**config.mk**
```make
export PLATFORM = ihp-sg13g2
export DESIGN_NAME = vect_int_ctrl
export DESIGN_NICKNAME = d
export VERILOG_FILES = /design/src/rtl/vect_int_ctrl_pkg.sv /design/src/rtl/vect_int_ctrl_prio.sv /design/src/rtl/vect_int_ctrl.sv
export SDC_FILE = /design/constraint.sdc
export NUM_CORES = 1
export LEC_CHECK = 0
export ABC_AREA = 1
export BUFFER_PORTS_ARGS = -buffer_cell sg13g2_buf_1
export CORE_MARGIN = 17
export CORE_UTILIZATION = 53
export DETAILED_ROUTE_END_ITERATION = 7
export PLACE_DENSITY_LB_ADDON = 0.2
export SKIP_CTS_REPAIR_TIMING = 1
export SLEW_MARGIN = 15
export SYNTH_ARGS = -nofsm -noshare
export SYNTH_HDL_FRONTEND = slang
export SYNTH_HIERARCHICAL = 1
export SYNTH_SLANG_ARGS = --single-unit
```
**constraint.sdc**
```tcl
create_clock -name g_clk -period 1.6 [get_ports g_clk]
set_input_delay 0.16 -clock g_clk [delete_from_list [all_inputs] [get_ports g_clk]]
set_output_delay 0.16 -clock g_clk [all_outputs]
set_load 0.005 [all_outputs]
```
**src/rtl/vect_int_ctrl_pkg.sv**
```systemverilog
// Shared definitions for the vectored interrupt controller: FSM state type
// and default parameter values.
package vect_int_ctrl_pkg;

  localparam int          DEF_N_CH       = 8;
  localparam int          DEF_VEC_W      = 8;
  localparam int unsigned DEF_VEC_BASE   = 32'h0000_00F0;
  localparam int unsigned DEF_VEC_STRIDE = 1;

  typedef enum logic [1:0] {
    IDLE = 2'd0,
    REQ  = 2'd1,
    GAP  = 2'd2
  } state_t;

endpackage

```
**src/rtl/vect_int_ctrl_prio.sv**
```systemverilog
// Lowest-index-first priority encoder: idx is the lowest set bit of req,
// valid is high when any bit is set.
module prio_enc_n #(
  parameter int N = 8,
  parameter int W = (N > 1) ? $clog2(N) : 1
) (
  input  logic [N-1:0] req,
  output logic [W-1:0] idx,
  output logic         valid
);

  // Scan high to low so the lowest set bit is the last assignment.
  always_comb begin
    idx   = '0;
    valid = 1'b0;
    for (int i = N - 1; i >= 0; i--) begin
      if (req[i]) begin
        idx   = W'(i);
        valid = 1'b1;
      end
    end
  end

endmodule

```
**src/rtl/vect_int_ctrl.sv**
```systemverilog
// Vectored interrupt controller: edge/level capture, masking, nested
// priority arbitration against in-service channels, and a REQ/ack/GAP FSM.
module vect_int_ctrl
  import vect_int_ctrl_pkg::*;
#(
  parameter int               N_CH       = DEF_N_CH,
  parameter int               VEC_W      = DEF_VEC_W,
  parameter logic [VEC_W-1:0] VEC_BASE   = VEC_W'(DEF_VEC_BASE),
  parameter int unsigned      VEC_STRIDE = DEF_VEC_STRIDE
) (
  input  logic             g_clk,
  input  logic             g_clr,
  input  logic [N_CH-1:0]  irq_in,
  input  logic             mask_we,
  input  logic [N_CH-1:0]  mask_in,
  input  logic             mode_we,
  input  logic [N_CH-1:0]  mode_in,
  input  logic             ien,
  input  logic             int_ack,
  input  logic             eoi,
  output logic             int_req,
  output logic [VEC_W-1:0] vector,
  output logic [N_CH-1:0]  pending,
  output logic [N_CH-1:0]  in_service,
  output logic [1:0]       fsm_state
);

  localparam int            IW  = (N_CH > 1) ? $clog2(N_CH) : 1;
  localparam logic [N_CH-1:0] ONE = N_CH'(1);

  state_t          state_q, state_d;
  logic [IW-1:0]   idx_q;
  logic [N_CH-1:0] pending_q, in_service_q, prev_q, mask_q, mode_q;
  logic [N_CH-1:0] pending_d, in_service_d, below, cand, ack_oh, eoi_oh;
  logic [IW-1:0]   is_idx, cand_idx;
  logic            is_valid, cand_valid, latch, ack_take;
  logic [31:0]     vec_sum;

  prio_enc_n #(.N(N_CH), .W(IW)) u_is_enc (
    .req(in_service_q), .idx(is_idx), .valid(is_valid)
  );

  // A channel may only preempt when it outranks everything already in service.
  always_comb begin
    below = '0;
    for (int i = 0; i < N_CH; i++) begin
      below[i] = !is_valid || (i < int'(is_idx));
    end
  end

  assign cand = pending_q & ~mask_q & below;

  prio_enc_n #(.N(N_CH), .W(IW)) u_cand_enc (
    .req(cand), .idx(cand_idx), .valid(cand_valid)
  );

  // Handshake: int_req holds with a stable vector throughout REQ; a cycle with
  // int_ack high while int_req is high is the single accepting transfer.
  always_ff @(posedge g_clk or negedge g_clr) begin
    if (!g_clr) state_q <= IDLE;
    else        state_q <= state_d;
  end

  always_comb begin
    state_d  = state_q;
    latch    = 1'b0;
    ack_take = 1'b0;
    case (state_q)
      IDLE: begin
        if (ien && cand_valid) begin
          state_d = REQ;
          latch   = 1'b1;
        end
      end
      REQ: begin
        if (int_ack) begin
          state_d  = GAP;
          ack_take = 1'b1;
        end else if (!ien) begin
          state_d = IDLE;
        end
      end
      GAP:     state_d = IDLE;
      default: state_d = IDLE;
    endcase
  end

  // eoi clear happens before the ack set; a fresh edge beats the ack clear.
  assign ack_oh       = ack_take ? (ONE << idx_q) : '0;
  assign eoi_oh       = (eoi && is_valid) ? (ONE << is_idx) : '0;
  assign in_service_d = (in_service_q & ~eoi_oh) | ack_oh;
  assign pending_d    = (mode_q & ((pending_q & ~ack_oh) | (irq_in & ~prev_q)))
                      | (~mode_q & irq_in);

  always_ff @(posedge g_clk or negedge g_clr) begin
    if (!g_clr) begin
      idx_q        <= '0;
      pending_q    <= '0;
      in_service_q <= '0;
      prev_q       <= '0;
      mask_q       <= '1;
      mode_q       <= '1;
    end else begin
      if (latch)   idx_q  <= cand_idx;
      if (mask_we) mask_q <= mask_in;
      if (mode_we) mode_q <= mode_in;
      pending_q    <= pending_d;
      in_service_q <= in_service_d;
      prev_q       <= irq_in;
    end
  end

  assign vec_sum    = 32'(VEC_BASE) + 32'(idx_q) * VEC_STRIDE;
  assign int_req    = (state_q == REQ);
  assign vector     = (state_q == REQ) ? vec_sum[VEC_W-1:0] : '0;
  assign pending    = pending_q;
  assign in_service = in_service_q;
  assign fsm_state  = state_q;

endmodule
```
==> results.cfg, run 1 <==
[outcome]
status = completed

[die]
die-area_um2 = 14300
rows = 22
taps = 0
io_pins = 58
die_w_um = 119
coreArea_um2 = 7070
die_y_um = 119
start_util_pct = 54.8

[sta]
fin_crit_sh_pct = 90.7
max_freq_mhz = 689
hold_viol_final = 0
slew_viol_final = 0
whs_ps = 23.2
setup_violations = 0
tightest_slew_ps = 221
final.setup.tns_ps = 0
period_needed_ps = 1450
fin_skew_ps = 4.39
drv_fanout = 0
relSlewSlack_pct = 91.2

[grt]
top_usage_layer = Metal2
gr-usage-metal3_pct = 11.6
metal4_usage_pct = 0
antenna_found_initial = 0
overflow = 0
metal2_usage_pct = 16.1
first_global_vias = 1878
grt_usage_pct = 6.80
grt_pass1_wl_um = 10800
grt_max_degree = 9

[layout]
final_nets = 360
area_growth_pct = 18.8
seqCellArea_um2 = 2210
drive_gt1_share_pct = 16.4
fillers = 376
insertedDiodeCount = 0
fin_area_um2 = 4600
multiInputGateArea_um2 = 1450

[critical_path]
crit_type = flop to flop
critPathCaptureType = flop
critPathMaxFanout = 5
required_ps = 1710
crit_arrival_ps = 1560
startpoint_type = flop

[detailed_routing]
vias = 1685
viasPerCell = 5.11
ant_nets = 0
dr.pass1.iters = 4
drt_iter0_drc = 57
drt-wirelength-per-cell_um = 20.1
routed_wl_um = 6650
post-route-drc-count = 0

[clocking]
numCtsBuffers = 9
cts_sinks = 45
tritoncts = built
insertion_delay_ps = 230
clock_path_buffers = 2
htreeDepth = 3
cts-root-buf = buf_4
clkTransAtPathRegs_ps = 50

[logic_synthesis]
synth_nets = 277
ys_ff_latch = 45
synthTopCellsByCount = 45 x dfrbpq_1, 41 x nand2_1, 30 x inv_1
ys_seq_area_share_pct = 57.0
synth_top_area_cell = dfrbpq_1
synth.most_common_cell = dfrbpq_1
syn_inst = 246
yosys_most_used_dff = dfrbpq_1
syn_area_per_cell_um2 = 15.7
syn_area_um2 = 3870
synth_area_leaders = dfrbpq_1 57%, nand2_1 7.7%, a21oi_1 6.3%
synth_top_area_share_pct = 57.0
yosysWarnings = 5
synth.distinct_cells = 21

[power]
total_leakage_power_nw = 174
p_per_area_nw_per_um2 = 771
ir_drop_v = 0.0103

[placement]
io_buffers = 56
gp_congestion = 0.502
place_area_um2 = 4330
dpl.hpwl_um = 5470

[min_path]
hold_class = input port to flop

[run]
maxCapViolCount = 0
-- worst paths after layout --
path	slack (ps)	endpoint	cells past startpoint	from
worst max-delay path	150	idx_q[0]	17	in_service[6]
worst min-delay path	20	prev_q[5]	1	irq_in[5]
worst max register to register	150	idx_q[0]	17	in_service[6]
worst min register to register	310	mask_q[3]	2	mask_q[3]
max in group asynchronous	960	in_service[4]	3	g_clr
min in group asynchronous	260	pending[0]	1	g_clr
-- power breakdown --
part	switching, mW	internal, mW
Sequential	0.113	1.78
Combinational	0.710	0.493
Clock	0.236	0.212
Total	1.06	2.48
-- cells in the final DEF, fill, tap and decap left out, types with 7 or more instances in the layout --
master,n
dfrbpq_1,42
buf_1,76
nor2b_1,9
buf_4,9
nand2_2,12
nand2_1,40
nor2_1,27
o21ai_1,19
a21oi_2,7
inv_1,31
a21oi_1,22
-- area by class of cell --
type,count,share of cell area (%)
clock buffers,9,2.84
repair buffers,80,12.8
multi-input cells,159,31.6
flip-flops and latches,45,48.1
clock inverters,3,0.355
inverters,33,4.18
tie cells,1,0.158
-- worst max-delay path: stages, from the launching register on --
cell and delay (ps):
dfrbpq_2 210, nor4_2 190, nand2_1 120, inv_2 50
nor2_2 60, inv_2 50, nand3_1 100, a21oi_2 90
buf_1 100, inv_2 30, nand2_2 30, nand2_2 50
nand2_2 30, nand2_2 40, nand2_2 30, a21oi_2 50
nor2_1 60, a21oi_1 30
-- cell families after synthesis --
family	synth area share, %
AO/OA/AOI/OAI	11.5
buffers and inverters	6.38
flip-flops	57.0
other	0.188
AND/OR/NAND/NOR	24.9
-- through the flow --
| stage | std cells | util (%) | worst slack [ps] | power (mW) |
|---|---|---|---|---|
| global placement | 309 | 61.3 | 118 | 2.96 |
| global route | 330 | 65.1 | -14.4 | 3.78 |
| finish | 330 | 65.1 | 149 | 3.54 |
| detailed placement | 309 | 61.3 | 49.7 | 2.98 |
| CTS | 321 | 63.4 | 33.5 | 3.43 |
| floorplan | 246 | - | 150 | 2.65 |
-- state kept, by name (all words and copies together), names as in the netlist --
signal	cells
pending	8
prev_q	8
idx_q	3
fsm_state	2
mode_q	8
in_service	8
mask_q	8
-- routing by layer --
layer   vias up  routed length, um
Metal5        -                  0
Metal4        0                 25
Metal3        6               3120
Metal2      702               3500
Metal1      977                  -
No activity file was read; power rests on OpenSTA's default activity.
==> run 2: changes to the inputs <==
CORE_UTILIZATION = 55   (was 53)
CTS_BUF_LIST = sg13g2_buf_4   (was not set)
==> results.cfg, run 2 (synthesis results as in run 1) <==
[outcome]
status = completed

[critical_path]
critPathCaptureType = flop
max_stage_delay_ps = 210
critPathMaxFanout = 7
startpoint_type = flop
crit_top_cell = nor2b_2
cp_cell_sequence = nand2b_2 > nor2b_2 > nor2b_2 > nor2_2 > inv_2 > nand3_1 > a21oi_1 > nor4_2 > nand2_1 > nand4_1 > buf_2 > buf_1 > o21ai_1
crit_type = flop to flop
crit_arrival_ps = 1560
crit_slowest_cell = dfrbpq_1
required_ps = 1710

[layout]
post-route-util_pct = 69.0
final_common_cell = buf_1
seqCellArea_um2 = 2210
fin_area_um2 = 4570
final_nets = 357
area_growth_pct = 18.2
drive_gt1_share_pct = 16.8
multiInputGateArea_um2 = 1450
instances_no_fill = 327
insertedDiodeCount = 0
mostFrequentLayoutCells = 74 x buf_1, 40 x nand2_1, 40 x dfrbpq_1
fillers = 354

[run]
maxCapViolCount = 0

[sta]
fin_crit_sh_pct = 91.0
hold_viol_final = 0
tightest_slew_ps = 226
setup_violations = 0
period_needed_ps = 1460
finalWorstSetupSlack_ps = 145
fin_skew_ps = 3.92
rsz0062_at_grt = yes
relSlewSlack_pct = 91.0
final.setup.tns_ps = 0
drv_fanout = 0
slew_viol_final = 0
max_freq_mhz = 687

[placement]
dp_worst_setup_slack_ps = 37.1
place_area_um2 = 4330
gp_congestion = 0.492
dpl.hpwl_um = 5480
io_buffers = 56
placed_cells = 309

[clocking]
htreeDepth = 3
clkTransAtPathRegs_ps = 40
tritoncts = built
cts-root-buf = buf_4
numCtsBuffers = 9
clock_path_buffers = 2
insertion_delay_ps = 230
cts_sinks = 45

[die]
taps = 0
io_pins = 58
die_w_um = 118
die-area_um2 = 13900
coreArea_um2 = 6630
rows = 21
die_y_um = 118
start_util_pct = 58.4

[grt]
antenna_found_initial = 0
grt_usage_pct = 7.19
grt_pass1_wl_um = 11000
overflow = 0
first_global_vias = 1805
grt_max_degree = 9

[detailed_routing]
post-route-drc-count = 0
drt-wirelength-per-cell_um = 20.7
dr.pass1.iters = 4
drt_iter0_drc = 64
vias = 1719
viasPerCell = 5.26
routed_wl_um = 6770
ant_nets = 0

[power]
total_leakage_power_nw = 148
ir_drop_v = 0.00764
p_per_area_nw_per_um2 = 773

[min_path]
hold_class = input port to flop
run 2: final timing paths:
check                         startpoint  slack (ps)  cells past startpoint             to
setup / recovery           in_service[0]         140                     13   fsm_state[0]
hold / removal                 irq_in[5]          20                      1      prev_q[5]
max in group asynchronous          g_clr         980                      3  in_service[6]
hold reg to reg                mask_q[6]         310                      2      mask_q[6]
min in group asynchronous          g_clr         230                      1      mask_q[0]
setup reg to reg           in_service[0]         140                     13   fsm_state[0]
run 2: layout make-up:
cell class                 count  area share, %
timing repair buffer          77           12.3
clock inverter                 3          0.357
inverter                      33           4.24
clock buffer                   9           2.86
sequential                    45           48.4
multi-input combinational    159           31.7
tie                            1          0.159
run 2: metrics by stage:
step,hold slack (ps),total power [mW]
after floorplan,192,2.65
after global placement,256,2.95
after detailed placement,257,2.98
after CTS,8.61,3.43
after global routing,0.00770,3.76
final,17.0,3.54
run 2: layer usage:
metal	routed length [um]	global-route usage, %	vias up
Metal5	0	0	-
Metal4	79	0	0
Metal2	3630	18.7	737
Metal1	-	-	964
Metal3	3060	11.0	18
run 2: critical path: cells and delay by family, from the launching register on:
family | cells | cell delay [ps]
and+or+nand+nor | 8 | 670
buffers and inverters | 3 | 260
AOI/OAI and AO/OA | 2 | 180
DFF | 1 | 210
run 2: where the power goes:
group	switching, mW	total, mW	internal, mW
clock network	0.234	0.446	0.212
logic	0.702	1.19	0.486
registers	0.119	1.90	1.78
total	1.05	3.54	2.48
==> run 3: changes to the inputs <==
CORE_ASPECT_RATIO = 1.75   (was not set)
==> results.cfg, run 3 (synthesis results as in run 1) <==
[detailed_routing]
ant_nets = 0
viasPerCell = 5.39
vias = 1758
drt-metal2-wl_um = 4370
wl_metal4_um = 148
dr.pass1.iters = 4
drt-wirelength-per-cell_um = 21.9
drt_iter0_drc = 163
dr_wl_metal3_um = 2620
post-route-drc-count = 0
routed_wl_um = 7130

[critical_path]
crit_slowest_cell = dfrbpq_1
critPathCaptureType = flop
max_stage_delay_ps = 220
reg2reg_slack_ps = 90
cp_cell_sequence = nor2_1 > o21ai_1 > a21oi_1 > nor2_2 > a21oi_1 > nand2b_2 > nor2b_2 > nand2_1 > nand4_1 > buf_2 > nor2_1 > a21oi_1
critPathMaxFanout = 7
r2r_start = in_service[5]
required_ps = 1710
endpoint = idx_q[2]
startpoint = in_service[5]
crit_top_cell = a21oi_1
worst-path-stages = 12
r2r_cells = 12
path_buf_inv = 1
crit_arrival_ps = 1620
reg2reg_to = idx_q[2]
startpoint_type = flop
cp_top_family = simple AND/OR/NAND/NOR gates
crit_type = flop to flop

[layout]
insertedDiodeCount = 0
final_nets = 356
mostFrequentLayoutCells = 71 x buf_1, 45 x dfrbpq_1, 40 x nand2_1
area_growth_pct = 18.0
final_common_cell = buf_1
drive_gt1_share_pct = 14.4
post-route-util_pct = 68.6

[sta]
relSlewSlack_pct = 90.9
tightest_slew_ps = 229
max_freq_mhz = 663
fin_crit_sh_pct = 94.3
period_needed_ps = 1510
final.setup.tns_ps = 0
setup_violations = 0
hold_viol_final = 0
finalWorstSetupSlack_ps = 91.4
drv_fanout = 0
slew_viol_final = 0
fin_skew_ps = 2.42

[power]
p_per_area_nw_per_um2 = 772
total_leakage_power_nw = 150
ir_drop_v = 0.00673
finalPower_mw = 3.53

[clocking]
numCtsBuffers = 9
insertion_delay_ps = 230
cts-root-buf = buf_4
clock_path_buffers = 2
clkTransAtPathRegs_ps = 40
cts_sinks = 45
htreeDepth = 3
tritoncts = built

[grt]
overflow = 0
grt_max_degree = 9
antenna_found_initial = 0
grt_usage_pct = 7.24
grt_pass1_wl_um = 11000
first_global_vias = 1754

[outcome]
status = completed

[placement]
dpl.hpwl_um = 5880
io_buffers = 56
dp_worst_setup_slack_ps = 28.5
gp_congestion = 0.495

[die]
die_y_um = 145
rows = 28
start_util_pct = 58.2
io_pins = 58
coreArea_um2 = 6660
taps = 0
die-area_um2 = 14100
die_w_um = 97.4

[min_path]
hold_class = input port to flop

[run]
maxCapViolCount = 0
[run 3: cell types whose count changed in the layout (fill, tap and decap cells not counted)]
cell,change
nor2_2,-1
dfrbpq_1,+5
dlygate4sd3_1,+2
buf_1,-3
inv_1,+2
inv_2,-2
nor2_1,+1
dfrbpq_2,-5
[run 3: final cells by class]
cell class,instances,area (um^2)
Sequential cell,45,2200
Clock buffer,9,131
Clock inverter,3,16.3
Inverter,33,191
Timing Repair Buffer,76,575
Multi-Input combinational cell,159,1440
Fill cell,351,2090
Tie cell,1,7.26
[run 3: per-stage QoR]
stage / cells / area, um^2 / hold slack, ps
after floorplan: 246 / 3870 / 192
after global placement: 307 / 4310 / 256
after detailed placement: 307 / 4310 / 257
after CTS: 319 / 4460 / 12.0
after global routing: 326 / 4570 / 5.81
final: 326 / 4570 / 21.8
[run 3: how the worst min path moves through the flow]
stage | startpoint | to | cells past startpoint
after floorplan | irq_in[0] | prev_q[0] | 0
after global placement | irq_in[1] | prev_q[1] | 1
after detailed placement | irq_in[1] | prev_q[1] | 1
after CTS | irq_in[1] | prev_q[1] | 1
after global routing | irq_in[4] | prev_q[4] | 1
final | irq_in[5] | prev_q[5] | 1
[run 3: report_power, final]
group	internal, mW	total (mW)	switching, mW
Clock	0.212	0.450	0.238
Combinational	0.477	1.19	0.711
Sequential	1.77	1.89	0.117
Total	2.46	3.53	1.07
[run 3: layer usage]
layer	up-vias	part of all wire [%]	GRT usage (%)
Metal5	-	0	0
Metal4	0	2.1	0
Metal3	27	37	9.12
Metal2	766	61	21.2
Metal1	965	-	-
[run 3: worst register-to-register path: stages, from the launching register on]
cell	delay (ps)
dfrbpq_1	220
nor2_1	80
o21ai_1	70
a21oi_1	200
nor2_2	110
a21oi_1	150
nand2b_2	140
nor2b_2	30
nand2_1	40
nand4_1	110
buf_2	130
nor2_1	70
a21oi_1	40
